### config.mk
export PLATFORM = asap7
export DESIGN_NAME = mul_iter_unit
export DESIGN_NICKNAME = d
export VERILOG_FILES = /design/src/rtl/mul_pkg.sv /design/src/rtl/mul_digit_step.sv /design/src/rtl/mul_iter_unit.sv
export SDC_FILE = /design/constraint.sdc
export NUM_CORES = 2
export LEC_CHECK = 0
export BUFFER_PORTS_ARGS = -buffer_cell BUFx4_ASAP7_75t_R
export CAP_MARGIN = 20
export CORE_ASPECT_RATIO = 0.9
export CORE_MARGIN = 2
export CORE_UTILIZATION = 45
export CORNER = BC
export CTS_CLUSTER_SIZE = 14
export DETAILED_ROUTE_END_ITERATION = 12
export MAX_ROUTING_LAYER = M5
export PLACE_DENSITY = 0.6
export SLEW_MARGIN = 15
export SYNTH_ARGS = -nofsm -noshare
export SYNTH_HDL_FRONTEND = slang
export SYNTH_SLANG_ARGS = --single-unit
### constraint.sdc
# times in ps, capacitances in fF
create_clock -name clk -period 1497 [get_ports clk]
set_input_delay 374.25 -clock clk [delete_from_list [all_inputs] [get_ports clk]]
set_output_delay 374.25 -clock clk [all_outputs]
set_load 2 [all_outputs]
### src/rtl/mul_pkg.sv
// Shared definitions for the iterative multiplier: RISC-V M-extension
// multiply modes and the sequencer state encoding.
package mul_pkg;

  localparam logic [1:0] OP_MUL    = 2'b00;
  localparam logic [1:0] OP_MULH   = 2'b01;
  localparam logic [1:0] OP_MULHSU = 2'b10;
  localparam logic [1:0] OP_MULHU  = 2'b11;

  typedef enum logic [1:0] {
    S_IDLE = 2'b00,
    S_CALC = 2'b01,
    S_FIX  = 2'b10,
    S_DONE = 2'b11
  } state_t;

endpackage

### src/rtl/mul_digit_step.sv
// One radix-2^DIGIT partial-product accumulation: hi + mcand * digit.
module mul_digit_step #(
  parameter int WIDTH = 64,
  parameter int DIGIT = 4
) (
  input  logic [WIDTH+DIGIT-1:0] hi,
  input  logic [WIDTH-1:0]       mcand,
  input  logic [DIGIT-1:0]       digit,
  output logic [WIDTH+DIGIT-1:0] sum
);

  assign sum = hi + ((WIDTH+DIGIT)'(mcand) * (WIDTH+DIGIT)'(digit));

endmodule

### src/rtl/mul_iter_unit.sv
// Iterative sign/magnitude multiplier for MUL/MULH/MULHSU/MULHU, retiring
// DIGIT multiplier bits per cycle with a fixed latency of WIDTH/DIGIT + 2.
module mul_iter_unit
  import mul_pkg::*;
#(
  parameter int WIDTH = 64,
  parameter int DIGIT = 4
) (
  input  logic             clk,
  input  logic             reset,
  input  logic             start,
  input  logic [1:0]       op,
  input  logic [WIDTH-1:0] a,
  input  logic [WIDTH-1:0] b,
  input  logic             kill,
  output logic             busy,
  output logic             done,
  output logic [WIDTH-1:0] result
);

  localparam int N     = WIDTH / DIGIT;
  localparam int CNT_W = (N > 1) ? $clog2(N) : 1;
  localparam logic [CNT_W-1:0] CNT_LAST = CNT_W'(N - 1);

  state_t                 state_q, state_d;
  logic [CNT_W-1:0]       cnt_q;
  logic [1:0]             op_q;
  logic                   neg_q;
  logic [WIDTH-1:0]       mcand_q;
  logic [WIDTH+DIGIT-1:0] hi_q;
  logic [WIDTH-1:0]       lo_q;
  logic [WIDTH-1:0]       result_q;

  logic                   load;
  logic                   signed_a, signed_b, neg_a, neg_b;
  logic [WIDTH-1:0]       mag_a, mag_b;
  logic [WIDTH+DIGIT-1:0] sum;
  logic [2*WIDTH-1:0]     product, product_fix;

  assign load = start && !kill && (state_q == S_IDLE || state_q == S_DONE);

  always_comb begin
    signed_a = (op == OP_MULH) || (op == OP_MULHSU);
    signed_b = (op == OP_MULH);
    neg_a    = signed_a && a[WIDTH-1];
    neg_b    = signed_b && b[WIDTH-1];
    mag_a    = neg_a ? -a : a;
    mag_b    = neg_b ? -b : b;
  end

  mul_digit_step #(
    .WIDTH(WIDTH),
    .DIGIT(DIGIT)
  ) u_step (
    .hi   (hi_q),
    .mcand(mcand_q),
    .digit(lo_q[DIGIT-1:0]),
    .sum  (sum)
  );

  // Negating the full double-width product keeps MUL's low half correct too.
  always_comb begin
    product     = {hi_q[WIDTH-1:0], lo_q};
    product_fix = neg_q ? -product : product;
  end

  always_ff @(posedge clk or posedge reset) begin
    if (reset) state_q <= S_IDLE;
    else       state_q <= state_d;
  end

  always_comb begin
    state_d = state_q;
    unique case (state_q)
      S_IDLE: if (start) state_d = S_CALC;
      S_CALC: if (cnt_q == CNT_LAST) state_d = S_FIX;
      S_FIX:  state_d = S_DONE;
      S_DONE: state_d = start ? S_CALC : S_IDLE;
      default: state_d = S_IDLE;
    endcase
    if (kill) state_d = S_IDLE;
  end

  always_ff @(posedge clk or posedge reset) begin
    if (reset) begin
      cnt_q    <= '0;
      op_q     <= '0;
      neg_q    <= 1'b0;
      mcand_q  <= '0;
      hi_q     <= '0;
      lo_q     <= '0;
      result_q <= '0;
    end else if (load) begin
      cnt_q   <= '0;
      op_q    <= op;
      neg_q   <= neg_a ^ neg_b;
      mcand_q <= mag_a;
      hi_q    <= '0;
      lo_q    <= mag_b;
    end else if (!kill) begin
      if (state_q == S_CALC) begin
        cnt_q <= cnt_q + CNT_W'(1);
        hi_q  <= sum >> DIGIT;
        lo_q  <= {sum[DIGIT-1:0], lo_q[WIDTH-1:DIGIT]};
      end
      if (state_q == S_FIX) begin
        result_q <= (op_q == OP_MUL) ? product_fix[WIDTH-1:0]
                                     : product_fix[2*WIDTH-1:WIDTH];
      end
    end
  end

  assign busy   = (state_q == S_CALC) || (state_q == S_FIX);
  assign done   = (state_q == S_DONE);
  assign result = result_q;

endmodule

* Word level (Yosys, flattened, before mapping)
Index checks and enable logic that the tools add are counted.
** Storage, ports and cells
- Bits in registers :: 269
- Latch bits :: 0
- RAM bits :: 0
- Bits in read-only memories :: 0
- Memories :: 0
** Cells by class
- Add/subtract/negate cells :: 5
- Multipliers :: 1
- Divide/modulo/power cells :: 0
- Magnitude comparators :: 0
- Equal/unequal tests :: 9
- Shift-type cells :: 0
- Mux-type cells :: 18
- Bitwise operators :: 3
- Reduce and logical (&&, ||, !) cells :: 14
** Operators with widths (number)
- 2-to-1 mux 64 bit :: 6
- 2-to-1 mux 68 bit :: 3
- 2-to-1 mux 128 bit :: 1
- negation 128 bit :: 1
- negation 64 bit :: 2
- adder 68 bit :: 1
- multiplier 64 x 4 -> 68 bit :: 1
- 2-to-1 mux 4 bit :: 3
- case mux 2 bit (4 select lines) :: 1
- equality test 2 bit (second input constant) :: 3
- 2-to-1 mux 2 bit :: 3
- inequality test 3 bit (second input constant) :: 2
- adder 4 x 1 -> 4 bit (second input constant) :: 1
- equality test 2 x 1 -> 1 bit (second input constant) :: 2
- equality test 4 bit (second input constant) :: 1
- logical AND 1 bit :: 4
- zero test 2 bit :: 2
- AND reduction 2 bit :: 2
- logical OR 1 bit :: 3
- AND reduction 3 bit :: 1
- inequality test 2 x 1 -> 1 bit (second input constant) :: 1
- NOT 1 bit :: 2
- nonzero test 2 bit :: 1
- zero test 1 bit :: 1
- 2 further kinds :: 2

* Longest topological paths before layout
- Depth after elaboration :: 5
- Mapped depth :: 20

* Hierarchy
Synthesis repeated with hierarchy kept, for this count alone.
** Second synthesis, totals
- Cell total of the unflattened synthesis :: 3705
- Area, all modules :: 456.412 um2
** Modules (own cells, without submodules)
- mul_iter_unit :: times used 1, cells each 2241, area each 299.940 um2
- mul_digit_step :: times used 1, cells each 1464, area each 156.473 um2

* Worst setup path after synthesis
OpenSTA, ideal clock, no wires.
- Kind :: input to register
- Start :: input port a[3]
- End :: register mcand_q[51]
- Setup time :: 14.7 ps
- Arrival time :: 693.1 ps
- Data required time :: 1482.3 ps
- Slack :: 789.3 ps
- Cell stages on the path :: 10
- Path buffers :: 0
- Cell sequence :: OR5x1 OR5x1 OR4x2 OR5x2 OR2x2 OR3x1 OR5x1 OA21x2 XOR2x2 OA21x2
** Between the ends
- Cells in the longest elaborated chain, start to end :: 2
** RTL lines
- start: declaration :: line mul_iter_unit.sv:13 : input logic [WIDTH-1:0] a,
- negation 64 bit :: line mul_iter_unit.sv:47 : mag_a = neg_a ? -a : a;
- 2-to-1 mux 64 bit :: line mul_iter_unit.sv:47
- end signal: assignment :: line mul_iter_unit.sv:97 : mcand_q <= mag_a;
- end: declaration :: line mul_iter_unit.sv:29 : logic [WIDTH-1:0] mcand_q;
No other way between the ends.
A chain may end at the register's enable or synchronous reset.

* Worst setup path in the final report
Same ends and word-level chain as after synthesis.

==> impl_metrics.tcl <==
set metrics [dict create \
    reg2reg_from "lo_q[3]$_DFFE_PP0P_" \
    drv_cap 0 \
    r2r_cells 17 \
    ant_nets 0 \
    drc 0 \
    clock_sinks 265 \
    cts_max_level 1 \
    synth_ff_type "DFFASRHQNx1" \
    drive_above_1_share_pct 31.98 \
    fin_crit_sh_pct 46.78 \
    nFillCells 5308 \
    stdcell_area_um2 465.6 \
    reg2reg_slack_ps 798 \
    die_w_um 36.69 \
    nets 4056 \
    use_m2_pct 28.40 \
    via_per_inst 7.992 \
    final_common_cell "INVx1" \
    hpwl_um 9111 \
    crit_end "mcand_q[51]$_DFFE_PP0P_" \
    place_area_um2 457.1 \
    maxSlewViolCount 0 \
    max_clock_freq_mhz 1428 \
    critPathKind "in -> reg" \
    grt_pass1_wl_um 16720 \
    final_hold_viol_count 0 \
    cts_buffers 23 \
    yosysSeqAreaShare_pct 23.21 \
    grt_max_degree 87 \
    use_m4_pct 2.347 \
    endpoint_kind "register" \
    drt_wl_total_um 11250 \
    clockRootBuffer "BUFx8" \
    synth_area_um2 432.9 \
    yosys_warnings 1 \
    busiest_layer "M2" \
    fp-row-count 108 \
    tns_ps 0 \
    slew-limit-headroom_pct 19.98 \
    grt-ovfl-total 0 \
    cts_resized 0 \
    cp-startpoint "a[3]" \
    synth-seq-cells 265 \
    cts_setup_buffers 0 \
    antenna_cells 0 \
    start_kind "input port" \
    async_reset_ff_share_pct 100.0 \
    final_cell_mix "426 x INVx1, 305 x NOR2x1, 270 x AO21x1" \
    synthToLayoutAreaGrowth_pct 7.565 \
    use_m3_pct 19.82 \
    wl_per_cell_um 2.807 \
    dieArea_um2 1226 \
    finClkSkew_ps 8.001 \
    drt_pass1_iterations 4 \
    worstSkewPairLatency_ps 73 \
    arrival_ps 753 \
    cts_tree "done" \
    crit_fanout 11 \
    vias 32031 \
    grt_usage_pct 13.88 \
    pin_count 200 \
    cp_data_required_time_ps 1550 \
    drt_iter0_markers 812 \
    first_global_vias 27895 \
    io_buffers 199 \
    clockBufferDepth 3 \
    core_area_um2 951.1 \
    setup_viol 0 \
    cts.clk_slew.worst_paths_ps 9 \
    start_util_pct 45.51 \
    post-route-min-period_ps 700.3 \
    rsz0062_at_grt "no" \
    r2r_end "hi_q[62]$_DFFE_PP0P_" \
    yosys.cell_types.count 42 \
    worst_pin_slew_ps 256.1 \
    fp.dieH_um 33.42 \
    syn_inst 3469 \
    status "completed" \
    hold_path_class "reg -> reg" \
    cts_hold_buf 0 \
    place_congestion 0.6810 \
    syn_avg_cell_area_um2 0.1248 \
]
==> worst min-delay path by stage <==
| stage | startpoint | to | slack, ps | depth (start not counted) |
|---|---|---|---|---|
| finish | cnt_q[3]$_DFFE_PP0P_ | cnt_q[3]$_DFFE_PP0P_ | 38 | 1 |
| global route | result[42]$_DFFE_PP0P_ | result[42]$_DFFE_PP0P_ | 41 | 1 |
| CTS | cnt_q[3]$_DFFE_PP0P_ | cnt_q[3]$_DFFE_PP0P_ | 38 | 1 |
| detailed placement | cnt_q[3]$_DFFE_PP0P_ | cnt_q[3]$_DFFE_PP0P_ | 38 | 1 |
| global placement | cnt_q[3]$_DFFE_PP0P_ | cnt_q[3]$_DFFE_PP0P_ | 38 | 1 |
| floorplan | cnt_q[3]$_DFFE_PP0P_ | cnt_q[3]$_DFFE_PP0P_ | 37 | 1 |
==> per-layer routing <==
layer  wire, um  vias up  part of all wire [%]
M7            0        -                     0
M6            0        0                     0
M5          278        0                   2.5
M4         1046      189                   9.3
M3         5126     1837                    46
M2         4800    18586                    43
M1            -    11419                     -
==> critical path, cell delays in order <==
cell	delay [ps]
BUFx4	17
OR5x1	42
OR5x1	46
OR4x2	44
OR5x2	51
OR2x2	33
OR3x1	30
OR5x1	48
OA21x2	22
XOR2x2	24
OA21x2	14
==> registers in the layout (all words and copies together), names as in the netlist <==
signal	count
hi_q	64
mcand_q	64
cnt_q	4
neg_q	1
result	64
lo_q	64
op_q	2
state_q	2
==> cell usage after synthesis, types with 45 or more instances <==
cell type	n	area (um2)
AND2x2	99	8.661
AND3x1	117	10.24
AND4x1	80	8.165
AO21x1	270	23.62
AO22x1	54	7.086
BUFx2	245	17.86
DFFASRHQNx1	265	100.5
FAx1	186	37.97
INVx1	427	18.68
MAJx2	60	7.873
NAND2x1	189	16.53
NOR2x1	305	26.68
OA211x2	45	5.249
OA21x2	238	24.29
OAI22x1	68	9.914
OR2x2	97	8.486
OR3x1	102	8.923
OR4x1	50	5.103
XNOR2x2	205	32.88
XOR2x2	160	25.66
==> cells by family after synthesis <==
group           share of synthesized area, %
simple gates                           23.10
compound gates                         21.11
buf+inv                                8.461
xor+xnor                               13.52
flops                                  23.21
fa+ha+maj                              10.59
other cells                          0.01010
==> per-stage QoR <==
step,setup WS [ps],cells,util (%),hold slack [ps]
5_1_grt,776.7,4008,48.96,40.58
3_5_place_dp,731.6,3979,48.06,37.77
4_1_cts,796.7,4005,48.86,38.11
2_1_floorplan,617.9,3733,-,36.54
3_3_place_gp,731.6,3978,48.03,37.66
6_report,796.7,4008,48.96,37.93
==> area by class of cell <==
| type | count | area (um2) | area share, % |
|---|---|---|---|
| clock buffers | 25 | 7.246 | 1.556 |
| clock inverters | 1 | 0.3208 | 0.06889 |
| inverters | 427 | 18.71 | 4.017 |
| multi-input cells | 2530 | 295.9 | 63.54 |
| flip-flops and latches | 265 | 100.5 | 21.57 |
| well taps | 271 | 7.902 | 1.697 |
| tie cells | 265 | 11.59 | 2.489 |
| repair buffers | 224 | 23.55 | 5.057 |
Power is left out: the tool's default activity adds up to more than one toggle a clock period on the data nets, which glitch-free logic cannot reach.
